<file path="config.mk">
export PLATFORM = asap7
export DESIGN_NAME = alarm_siren_ctrl
export DESIGN_NICKNAME = d
export VERILOG_FILES = /design/src/rtl/alarm_siren_ctrl.sv
export SDC_FILE = /design/constraint.sdc
export NUM_CORES = 1
export LEC_CHECK = 0
export BUFFER_PORTS_ARGS = -buffer_cell BUFx3_ASAP7_75t_R
export CAP_MARGIN = 5
export CORE_MARGIN = 2
export CORE_UTILIZATION = 40
export CORNER = TC
export DETAILED_ROUTE_END_ITERATION = 10
export HOLD_SLACK_MARGIN = 10.0
export PLACE_DENSITY = 0.56
export SKIP_CTS_REPAIR_TIMING = 1
export SLEW_MARGIN = 20
export SYNTH_ARGS = -nofsm -noshare
export SYNTH_HDL_FRONTEND = slang
export SYNTH_SLANG_ARGS = --single-unit
</file>
<file path="constraint.sdc">
# times in ps, capacitances in fF
create_clock -name clk -period 660 [get_ports clk]
set_input_delay 66 -clock clk [delete_from_list [all_inputs] [get_ports clk]]
set_output_delay 66 -clock clk [all_outputs]
set_load 1 [all_outputs]
</file>
<file path="src/rtl/alarm_siren_ctrl.sv">
// Siren/strobe annunciator controller downstream of the alarm FSM: pre-alert,
// tone-modulated sounding, user silence, auto-cutoff and re-arm holdoff.
module alarm_siren_ctrl #(
  parameter int PRE_CYCLES      = 8,
  parameter int TONE_HALF       = 4,
  parameter int MAX_ON_CYCLES   = 64,
  parameter int COOLDOWN_CYCLES = 16
) (
  input  logic       clk,
  input  logic       rst,
  input  logic       alarm_in,
  input  logic       ack,
  output logic       siren_out,
  output logic       strobe_out,
  output logic [2:0] state_out,
  output logic       timeout_flag
);

  localparam logic [2:0] S_IDLE     = 3'd0;
  localparam logic [2:0] S_PRE      = 3'd1;
  localparam logic [2:0] S_SOUND    = 3'd2;
  localparam logic [2:0] S_SILENCED = 3'd3;
  localparam logic [2:0] S_HOLDOFF  = 3'd4;

  localparam int MAX_A = (PRE_CYCLES > MAX_ON_CYCLES) ? PRE_CYCLES : MAX_ON_CYCLES;
  localparam int MAX_P = (MAX_A > COOLDOWN_CYCLES) ? MAX_A : COOLDOWN_CYCLES;
  localparam int CW    = $clog2(MAX_P + 1);
  localparam int TW    = $clog2(TONE_HALF + 1);

  localparam logic [CW-1:0] CNT_SAT   = {CW{1'b1}};
  localparam logic [CW-1:0] CNT_ONE   = CW'(1);
  localparam logic [CW-1:0] PRE_LAST  = CW'(PRE_CYCLES - 1);
  localparam logic [CW-1:0] ON_LAST   = CW'(MAX_ON_CYCLES - 1);
  localparam logic [CW-1:0] COOL_LAST = CW'(COOLDOWN_CYCLES - 1);
  localparam logic [TW-1:0] TONE_LAST = TW'(TONE_HALF - 1);
  localparam logic [TW-1:0] TONE_ONE  = TW'(1);

  logic [2:0]    state_q, state_d;
  logic [CW-1:0] cnt_q, cnt_d;
  logic [TW-1:0] tone_cnt_q, tone_cnt_d;
  logic          tone_q, tone_d;
  logic          flag_q, flag_d;

  // State and counter registers with synchronous reset
  always_ff @(posedge clk) begin
    if (rst) begin
      state_q    <= S_IDLE;
      cnt_q      <= '0;
      tone_cnt_q <= '0;
      tone_q     <= 1'b0;
      flag_q     <= 1'b0;
    end else begin
      state_q    <= state_d;
      cnt_q      <= cnt_d;
      tone_cnt_q <= tone_cnt_d;
      tone_q     <= tone_d;
      flag_q     <= flag_d;
    end
  end

  // Next-state, sticky flag, phase counter and tone generator
  always_comb begin
    state_d = state_q;
    flag_d  = flag_q;
    case (state_q)
      S_IDLE: begin
        if (ack) flag_d = 1'b0;
        else     flag_d = flag_q;
        if (alarm_in) state_d = S_PRE;
        else          state_d = S_IDLE;
      end
      S_PRE: begin
        if (!alarm_in)              state_d = S_IDLE;
        else if (ack)               state_d = S_SILENCED;
        else if (cnt_q == PRE_LAST) state_d = S_SOUND;
        else                        state_d = S_PRE;
      end
      S_SOUND: begin
        // A dropped alarm beats the timeout, which beats ack and owns the flag
        if (!alarm_in) begin
          state_d = S_HOLDOFF;
        end else if (cnt_q == ON_LAST) begin
          state_d = S_SILENCED;
          flag_d  = 1'b1;
        end else if (ack) begin
          state_d = S_SILENCED;
        end else begin
          state_d = S_SOUND;
        end
      end
      S_SILENCED: begin
        if (ack) flag_d = 1'b0;
        else     flag_d = flag_q;
        if (!alarm_in) state_d = S_HOLDOFF;
        else           state_d = S_SILENCED;
      end
      S_HOLDOFF: begin
        if (cnt_q == COOL_LAST) state_d = S_IDLE;
        else                    state_d = S_HOLDOFF;
      end
      default: state_d = S_IDLE;
    endcase

    if (state_d != state_q)  cnt_d = '0;
    else if (cnt_q != CNT_SAT) cnt_d = cnt_q + CNT_ONE;
    else                     cnt_d = cnt_q;

    // Siren starts high on entry to SOUND and flips every TONE_HALF cycles
    if (state_d == S_SOUND && state_q != S_SOUND) begin
      tone_d     = 1'b1;
      tone_cnt_d = '0;
    end else if (state_d == S_SOUND) begin
      if (tone_cnt_q == TONE_LAST) begin
        tone_d     = ~tone_q;
        tone_cnt_d = '0;
      end else begin
        tone_d     = tone_q;
        tone_cnt_d = tone_cnt_q + TONE_ONE;
      end
    end else begin
      tone_d     = 1'b0;
      tone_cnt_d = '0;
    end
  end

  // Moore output decode from registered state and tone
  always_comb begin
    siren_out    = 1'b0;
    strobe_out   = 1'b0;
    state_out    = state_q;
    timeout_flag = flag_q;
    case (state_q)
      S_IDLE:     begin siren_out = 1'b0;   strobe_out = 1'b0; end
      S_PRE:      begin siren_out = 1'b0;   strobe_out = 1'b1; end
      S_SOUND:    begin siren_out = tone_q; strobe_out = 1'b1; end
      S_SILENCED: begin siren_out = 1'b0;   strobe_out = 1'b1; end
      S_HOLDOFF:  begin siren_out = 1'b0;   strobe_out = 1'b0; end
      default:    begin siren_out = 1'b0;   strobe_out = 1'b0; end
    endcase
  end

endmodule
</file>
Word level (Yosys, flattened, before mapping)
Index checks and enable logic that the tools add are counted.
Word-level totals
  register bits: 15
  input port bits: 4
  output and inout port bits: 6
  word-level logic and storage cells: 52
Cells by class
  add/subtract/negate cells: 2
  equal/unequal tests: 16
  muxes and demuxes: 19
  bitwise logic cells: 2
  reductions and logical operators: 8
Operators with widths (count)
  $pmux W3 S5: 1
  $eq A3 B2 Y1 const B: 4
  $mux W1: 11
  $mux W3: 3
  $add A7 B1 Y7 const B: 1
  $eq A7 B3 Y1 const B: 1
  $eq A7 B4 Y1 const B: 1
  $eq A7 B6 Y1 const B: 1
  $ne A7 B7 Y1 const B: 1
  $mux W2: 3
  $ne A2 B2 Y1 const B: 2
  $reduce_and A4 Y1: 1
  $reduce_or A2 Y1: 2
  $reduce_or A4 Y1: 1
  $add A3 B1 Y3 const B: 1
  $eq A3 B1 Y1 const B: 1
  $eq A3 B3 Y1 const B: 1
  $logic_not A3 Y1: 1
  $ne A3 B1 Y1 const B: 1
  $ne A3 B2 Y1 const B: 1
  $ne A3 B3 Y1: 1
  $reduce_or A3 Y1: 1
  $ne A2 B1 Y1 const B: 1
  $not A1 Y1: 2
  other kinds (3): 3

Longest topological paths before layout
Gate-level depths: netlist of the first run.
  depth after elaboration: 8
  mapped depth: 6
  gate-level depth less buffers: 4

Least setup slack after synthesis of the first run
OpenSTA, ideal clock, no wires.
  kind: flip-flop to flip-flop
  start point: register cnt_q[0]
  end point: register tone_q
  library setup time: 6.8 ps
  data arrival time: 247.8 ps
  data required time: 653.2 ps
  path slack: 405.4 ps
  stages on the path, launching flop included: 6
  path buffers: 1
  clock period less this slack: 254.6 ps
  cells stage by stage: DFFHQNx1 OR4x1 BUFx6f OR3x1 AO221x2 OA211x2
Between the ends
  word-level cells in the longest chain between the ends: 8
  elaborated cells between the ends (all ways): 15
  classes of those cells: eq/ne (5); mux (9); reduce/logical (1)
Ends and longest elaborated chain
  start, declared: RTL line 39  | logic [CW-1:0] cnt_q, cnt_d;
  start signal, assigned: RTL line 54  | cnt_q <= cnt_d;
  $eq A7 B3 Y1: RTL line 75  | else if (cnt_q == PRE_LAST) state_d = S_SOUND;
  $mux W2: RTL line 75
  $mux W2: RTL line 74  | else if (ack) state_d = S_SILENCED;
  $mux W2: RTL line 73  | if (!alarm_in) state_d = S_IDLE;
  $pmux W3 S5 *: RTL line 65  | case (state_q)
  $eq A3 B2 Y1 *: RTL line 109, 112
  $logic_and A1 B1 Y1 / $mux W1 (equally long branches): RTL line 109, 112
  $ne A3 B1 Y1 (no source line) / $mux W1 (equally long branches)
  end signal, assigned: RTL line 56  | tone_q <= tone_d;
  end, declared: RTL line 41  | logic tone_q, tone_d;
Every way passes the cells marked *; elsewhere a longest branch is shown, timed or not.
A chain may end at the register's enable or synchronous reset.

Worst setup path in the final report of the first run
  start point: register state_q[1], in the netlist state_out[1]
  end point: output port siren_out
Between the ends
  word-level cells in the longest chain between the ends: 2
Ends and longest elaborated chain
  start, declared: RTL line 38  | logic [2:0] state_q, state_d;
  start signal, assigned: RTL line 53  | state_q <= state_d;
  $eq A3 B2 Y1: RTL line 132  | case (state_q)
  $mux W1: RTL line 132
  end, declared: RTL line 13  | output logic siren_out,
No other way between the ends.

==> key figures, run 1 <==
STA
  • Final setup fails: 0
  • Final period utilization: approximately 47%
  • Clock skew: 3.56 ps
  • Relative slew slack: 74.7%
  • Max-slew violation count: 0
  • Fmax: between 3000 and 4000 MHz
  • Crit path time final: between 300 and 400 ps
  • Worst Tran Pin Value: 80.9 ps
  • Setup TNS: 0 ps
  • Final Hold Viols: 0
  • WHS: between 30 and 40 ps
  • RSZ-0062 raised after global routing: no

Placed design
  • Placer Congestion: about 0.49
  • Port buffer count: 9
  • Hpwl dp: 169 microns

Final layout
  • Antenna diode count: 0
  • NumNets Final: between 100 and 150
  • Most frequent cells in the layout: DFFHQNx1, INVx1, OA211x2, BUFx3, NAND2x1
  • Commonest non-fill, non-tap cell in the layout: DFFHQNx1
  • P&R area growth vs syn: 14.2%
  • Share of cells above drive strength 1: 41.0%

Global routing
  • GR Layer Usage M3: under 10%
  • M4 GRT Util: under 10%
  • Tot GR Track Use: 3.04%
  • First-pass GRT wire length: 363 microns
  • Vias in the first global route: 797
  • Global route overflow: 0
  • GR Util M2: slightly above 7%
  • Largest net degree at the start of global routing: 9
  • GR peak layer: M2

Power
  • Worst VDD drop: roughly 1.7 mV
  • Power per Cell Area: about 3300 nW/um^2
  • P_leak: approximately 12 nW

Clock network
  • CTS Buf Count: 3
  • Worst skew pair latency: 43 ps
  • Clock sink count: 15
  • Worst-path clk slew: approximately 27 ps
  • CTS tree: built
  • Depth of the CTS H-tree: 1
  • CTS max path bufs: 2
  • Clock Tree Root: BUFx2

Synthesis
  • Area of the mapped netlist: ~13 sq um
  • Ys flop type: DFFHQNx1
  • Ys async rst share: 0%
  • Post-Synthesis Cells: 97
  • Post-synth net total: a little over 100
  • Synth warn: 1
  • Post-synth cell types: 29
  • Flops & latches, synth: 15
  • Register area share after synthesis: between 30% and 40%
  • Syn avg cell area: roughly 0.13 sq um

Min path
  • Hold Path Stages: 2
  • Min-delay worst type: primary input to flip-flop
  • Hold_sp: rst
  • Hold path endpoint: state_out[2]

Setup path
  • CP top delay family: flip-flops
  • Worst r2r dst: tone_q
  • Crit path kind: flip-flop to output pin
  • Worst Setup End Kind: output pin
  • Crit. Startpoint: state_out[1]
  • Reg2reg path depth: 4
  • Crit-path cells: INVx1 -> AND3x1 -> AND2x2 -> BUFx3
  • CP max FO: 8
  • WP data required: approximately 600 ps
  • Crit path largest cell delay: 82 ps
  • Crit path launch type: flip-flop
  • R2R setup slack: roughly 380 ps
  • Critical path's slowest cell: DFFHQNx1
  • R2R Path Start: cnt_q[0]
  • WP buf/inv: 2
  • Arrival @ worst endpoint: between 200 and 250 ps

Run
  • Max-cap violation count: 0

Floorplan
  • Die width: around 9.6 microns
  • Starting density of the core: 42.2%
  • Total die area: 92.2 sq um
  • Top-Level Pins: 10
  • FP Rows: 20
  • Core Footprint: 29.7 sq um
  • Die height: just under 10 microns

Routing
  • TritonRoute pass-1 iters: 2
  • Post-route ant nets: 0
  • Vias: between 800 and 900
  • DRC viols: 0
  • Vias per cell: approximately 5.8
  • Wire per inst: approximately 1.5 microns
  • Final Routed Wirelength: about 220 microns
  • First DRT Iteration DRCs: 15

Run status
  • Status: complete, no violations
==> Yosys cell counts, types with 2 or more instances <==
cell	count	share of area, %
AOI211x1	2	2.8
OR3x1	6	4.2
BUFx2	2	1.2
AND2x2	4	2.8
OAI21x1	3	2.8
NAND2x1	7	4.9
OR2x2	4	2.8
BUFx3	2	1.4
OR4x1	2	1.6
OA211x2	9	8.4
INVx1	10	3.5
AND3x1	4	2.8
AND4x1	3	2.4
NOR2x1	3	2.1
DFFHQNx1	15	35
NOR3x1	2	2.6
OA21x2	6	4.9
AO21x1	2	1.4
==> registers in the layout, indices dropped and copies added (netlist names) <==
register / count
state_out: 3
tone_q: 1
tone_cnt_q: 3
cnt_q: 7
timeout_flag: 1
==> layer usage <==
metal  routed length (microns)  share of wire [%]
M6                           0                  0
M7                           0                  0
M4                          12                5.5
M2                          99                 45
M5                           6                2.8
M3                         100                 46
==> metrics by stage <==
stage / cell area, sq um / utilization (%) / cells / power [mW] / setup slack (ps)
after floorplan: 12.6 / - / 97 / 0.0332 / 405
after global placement: 14.0 / 47.2 / 141 / 0.0347 / 392
after detailed placement: 14.0 / 47.2 / 141 / 0.0346 / 387
after CTS: 14.3 / 48.2 / 145 / 0.0483 / 347
after global routing: 14.3 / 48.2 / 145 / 0.0496 / 338
final: 14.3 / 48.2 / 145 / 0.0480 / 349
==> worst max-delay path by stage <==
stage	end	slack, ps	depth (start not counted)
floorplan	tone_q	405	5
global placement	tone_q	392	4
detailed placement	tone_q	387	4
CTS	siren_out	347	4
global route	siren_out	338	4
finish	siren_out	349	4
==> power by group <==
part	switching [mW]	internal [mW]
combinational	0.00271	0.00262
sequential	0.000896	0.0272
clock	0.00833	0.00617
==> cell type report <==
class,instances,area [sq um]
Clock buffer,4,0.292
Timing Repair Buffer,9,0.787
Fill cell,170,15.4
Sequential cell,15,4.37
Multi-Input combinational cell,66,7.22
Inverter,11,0.496
Tap cell,40,1.17
==> cells by family after synthesis <==
group                      share of synthesized area, %
buffers and inverters                              7.67
DFF                                                34.8
adders and majority gates                          1.05
xor gates and xnor gates                           2.56
and+or+nand+nor                                    28.0
AOI/OAI and AO/OA                                  25.9
Note: power is estimated with default switching activity, not from simulation.
==> run 2, diff against run 1 <==
Clock period 660 ps to 298 ps, I/O delays scaled along.
==> run 2 against run 1 <==
  * Register-to-register slack got worse by 330 ps
  * Clock skew increased by 0.060 ps
  * Sequential share of layout area decreased by 0.79 points
  * Via count increased by 4.4%
  * Cell count increased by 2.1%
  * Critical path type unchanged
  * Die area unchanged
  * Combinational power increased by 140%
==> key figures, run 2 (synthesized netlist as in run 1, its figures left out) <==
Run status
  • Status: complete, no violations

Floorplan
  • FP Rows: 20
  • Die width: 9.60 microns
  • Total die area: slightly above 90 sq um
  • Top-Level Pins: 10
  • Die height: between 9 and 10 microns
  • Starting density of the core: between 40% and 50%
  • Core Footprint: just under 30 sq um

Global routing
  • Global route overflow: 0
  • Tot GR Track Use: approximately 3%
  • First-pass GRT wire length: around 370 microns
  • Vias in the first global route: 865
  • Largest net degree at the start of global routing: 10

Power
  • Worst VDD drop: approximately 4.3 mV
  • Sw Pwr: between 0.02 and 0.03 mW
  • Flop pwr share: 52.3%
  • Switching Fraction: a little under a quarter
  • Internal power: between 0.09 and 0.1 mW
  • P_leak: 13.1 nW
  • Power per Cell Area: approximately 8000 nW/um^2
  • Comb power frac: roughly 11%
  • Power share of the clock group: 36.8%

Final layout
  • Storage element area: ~4.4 sq um
  • Commonest non-fill, non-tap cell in the layout: DFFHQNx1
  • Share of cells above drive strength 1: roughly 43%
  • Antenna diode count: 0
  • Multi-input logic area: between 7 and 8 sq um
  • NumNets Final: 113
  • Filler cells: about 160
  • Max FFs per register: 7
  • Most frequent cells in the layout: DFFHQNx1, BUFx3, INVx1
  • P&R area growth vs syn: 17.2%
  • Register with the most flip-flops: cnt_q

Placed design
  • Port buffer count: 9
  • Hpwl dp: approximately 170 microns
  • Post-Place Worst Slack: approximately 49 ps
  • Placer Congestion: ~0.48

STA
  • Worst Tran Pin Value: ~74 ps
  • Fmax: around 3600 MHz
  • RSZ-0062 raised after global routing: no
  • Final worst slack: ~21 ps
  • Final Hold Viols: 0
  • Setup TNS: 0 ps
  • Max-slew violation count: 0
  • Crit path time final: roughly 280 ps
  • Relative slew slack: between 70 and 80%
  • Final period utilization: between 90 and 100%
  • Clock skew: 3.62 ps
  • Final setup fails: 0

Clock network
  • CTS max path bufs: 2
  • Depth of the CTS H-tree: 1
  • Worst skew pair latency: roughly 43 ps
  • CTS tree: built
  • Clock Tree Root: BUFx2
  • CTS Buf Count: 3
  • Clock sink count: 15
  • Worst-path clk slew: between 20 and 30 ps

Setup path
  • Arrival @ worst endpoint: around 250 ps
  • Worst Setup End Kind: output pin
  • WP data required: 268 ps
  • CP max FO: 8
  • Crit path launch type: flip-flop
  • Crit path kind: flip-flop to output pin

Min path
  • Min-delay worst type: primary input to flip-flop

Run
  • Max-cap violation count: 0

Routing
  • Final Routed Wirelength: around 220 microns
  • Post-route ant nets: 0
  • DRC viols: 0
  • Vias: 876
  • Wire per inst: about 1.5 microns
  • Vias per cell: about 6
  • TritonRoute pass-1 iters: 3
  • First DRT Iteration DRCs: 8
==> run 2: worst max-delay path: stages (launching register included) <==
cell and delay [ps]:
DFFHQNx1 83, INVx1 39, AND3x1 41, AND2x2 25, BUFx3 16
==> run 2: layer usage <==
metal | vias up | track usage, % | wire length (microns)
M7 | - | 0 | 0
M6 | 0 | 0 | 0
M5 | 0 | 1.14 | 5
M4 | 7 | 1.17 | 15
M3 | 34 | 5.91 | 105
M2 | 469 | 6.83 | 90
M1 | 366 | - | -
==> run 2: worst paths after layout <==
kind	start	end	slack, ps	depth (start not counted)
setup / recovery	state_out[1]	siren_out	21	4
hold / removal	alarm_in	state_out[2]	12	3
setup reg to reg	cnt_q[4]	tone_cnt_q[0]	49	4
hold reg to reg	timeout_flag	timeout_flag	58	1
==> run 2: cell type report <==
cell class | instances | area share, %
flip-flops and latches | 15 | 29.7
inverters | 11 | 3.37
repair buffers | 12 | 7.04
clock buffers | 4 | 2.87
well taps | 40 | 7.93
multi-input cells | 66 | 49.1
==> run 2: power groups by stage <==
stage	Clock, mW	Sequential [mW]	Combinational, mW
6_report	0.0435	0.0618	0.0128
5_1_grt	0.0466	0.0618	0.0136
4_1_cts	0.0445	0.0617	0.0128
3_5_place_dp	0	0.0643	0.0127
3_3_place_gp	0	0.0644	0.0127
2_1_floorplan	0	0.0638	0.00968
==> run 2: through the flow <==
step / util (%) / instances / total power [mW] / hold WS, ps / instance area (sq um)
6_report: 49.5 / 148 / 0.118 / 12.5 / 14.7
5_1_grt: 49.5 / 148 / 0.122 / 12.2 / 14.7
4_1_cts: 49.2 / 147 / 0.119 / -3.27 / 14.6
3_5_place_dp: 47.8 / 143 / 0.0771 / 48.1 / 14.2
3_3_place_gp: 47.8 / 143 / 0.0771 / 47.6 / 14.2
2_1_floorplan: - / 97 / 0.0735 / 24.5 / 12.6
==> run 3, diff against run 2 <==
Settings changed: CAP_MARGIN 5 to 20, CORE_ASPECT_RATIO set to 1.5, CORE_UTILIZATION 40 to 30, PLACE_DENSITY 0.56 to 0.44.
==> run 3 against run 2 <==
  * Critical path depth is the same
  * Worst setup slack lost 7.2 ps
  * Via count rose by 3.0%
  * First-iteration DRC count rose by 110%
  * Maximum frequency is 2.5% lower
  * Total power grew 20%
  * Clock-buffer cell count is the same
==> key figures, run 3 (synthesized netlist as in run 1, its figures left out) <==
Floorplan
  • Total die area: ~110 sq um
  • Die width: roughly 9.3 microns
  • Starting density of the core: roughly a third
  • Top-Level Pins: 10
  • FP Rows: 28
  • Core Footprint: just under 40 sq um
  • Die height: between 10 and 15 microns

Global routing
  • Tot GR Track Use: 2.72%
  • First-pass GRT wire length: roughly 390 microns
  • Largest net degree at the start of global routing: 11
  • Vias in the first global route: around 820
  • Global route overflow: 0

STA
  • Final Hold Viols: 0
  • Final worst slack: approximately 13 ps
  • Clock skew: around 4.2 ps
  • Max-slew violation count: 0
  • Worst Tran Pin Value: 75.7 ps
  • Crit path time final: between 200 and 300 ps
  • Setup TNS: 0 ps
  • Relative slew slack: between 70% and 80%
  • RSZ-0062 raised after global routing: no
  • Final setup fails: 0
  • Fmax: 3510 MHz
  • Final period utilization: approximately 95%

Clock network
  • Worst-path clk slew: roughly 33 ps
  • CTS Buf Count: 3
  • Worst skew pair latency: between 40 and 50 ps
  • Clock sink count: 15
  • CTS tree: built
  • Clock Tree Root: BUFx2
  • CTS max path bufs: 2
  • Depth of the CTS H-tree: 1

Run status
  • Status: complete, no violations

Power
  • P_leak: between 10 and 15 nW
  • Power consumption: around 0.14 mW
  • Worst VDD drop: around 3.6 mV
  • Power per Cell Area: 9060 nW/um^2

Setup path
  • Reg2reg path depth: 4
  • Crit path launch type: flip-flop
  • WP data required: 268 ps
  • Crit. Startpoint: state_out[1]
  • CP max FO: 8
  • R2R Path Start: cnt_q[4]
  • Crit path to: siren_out
  • Worst r2r dst: tone_cnt_q[0]
  • Arrival @ worst endpoint: between 200 and 300 ps
  • Worst Setup End Kind: output pin
  • R2R setup slack: about 48 ps
  • Crit path kind: flip-flop to output pin

Final layout
  • Final Util: between 30% and 40%
  • Antenna diode count: 0
  • P&R area growth vs syn: 24.5%
  • Commonest non-fill, non-tap cell in the layout: DFFHQNx1
  • Register with the most flip-flops: cnt_q
  • NumNets Final: roughly 120
  • Most frequent cells in the layout: DFFHQNx1, BUFx3, INVx1
  • Max FFs per register: 7
  • Filler cells: between 150 and 200
  • Share of cells above drive strength 1: between 40% and 50%

Run
  • Max-cap violation count: 0

Routing
  • First DRT Iteration DRCs: 17
  • M3 routed WL: between 100 and 150 microns
  • DRC viols: 0
  • TritonRoute pass-1 iters: 2
  • Final Routed Wirelength: around 250 microns
  • DR WL M4: 8 microns
  • Vias: ~900
  • M2 Wirelength: roughly 97 microns
  • Post-route ant nets: 0
  • Vias per cell: 5.40
  • Wire per inst: roughly 1.5 microns
  • Max Used Layer: M5

Placed design
  • Hpwl dp: 193 microns
  • Post-Place Worst Slack: roughly 48 ps
  • Port buffer count: 9
  • Placer Congestion: slightly above 0.5

Min path
  • Min-delay worst type: primary input to flip-flop
==> run 3: cell count changes in the layout (fill, tap and decap cells not counted) <==
| cell | change |
|---|---|
| BUFx2 | +3 |
| BUFx10 | -1 |
| BUFx24 | +1 |
==> run 3: worst min-delay path by stage <==
stage | start | end | slack [ps] | cells past startpoint
global route | alarm_in | timeout_flag | 25 | 4
global placement | rst | state_out[2] | 48 | 2
detailed placement | rst | state_out[2] | 49 | 2
finish | alarm_in | timeout_flag | 24 | 4
CTS | rst | state_out[2] | -7 | 2
floorplan | rst | state_out[2] | 25 | 1
==> run 3: stage by stage <==
step	hold slack, ps	std cells	area [sq um]
2_1_floorplan	24.5	97	12.6
3_3_place_gp	47.9	159	14.7
3_5_place_dp	48.5	159	14.7
4_1_cts	-6.87	163	15.3
5_1_grt	25.2	167	15.6
6_report	23.7	167	15.6
==> run 3: final cells by class <==
cell class	instances	area, sq um	share of cell area [%]
repair buffers	15	1.25	8.02
flip-flops and latches	15	4.37	28.0
inverters	11	0.496	3.17
clock buffers	4	0.656	4.20
multi-input cells	66	7.22	46.2
well taps	56	1.63	10.4
==> run 3: report_power, final <==
group	switching, mW	total, mW	internal (mW)
clock	0.0227	0.0663	0.0436
sequential	0.00173	0.0620	0.0602
combinational	0.00672	0.0133	0.00660
total	0.0311	0.142	0.110
==> run 3: critical path: stages, from the launching register on <==
cell	delay (ps)
DFFHQNx1	85
INVx1	40
AND3x1	41
AND2x2	25
BUFx3	16
==> run 3: metal layers <==
| layer | global-route usage, % | up-vias |
|---|---|---|
| M1 | - | 372 |
| M2 | 5.09 | 491 |
| M3 | 6.09 | 29 |
| M4 | 0.906 | 10 |
| M5 | 0.971 | 0 |
| M6 | 0 | 0 |
| M7 | 0 | - |
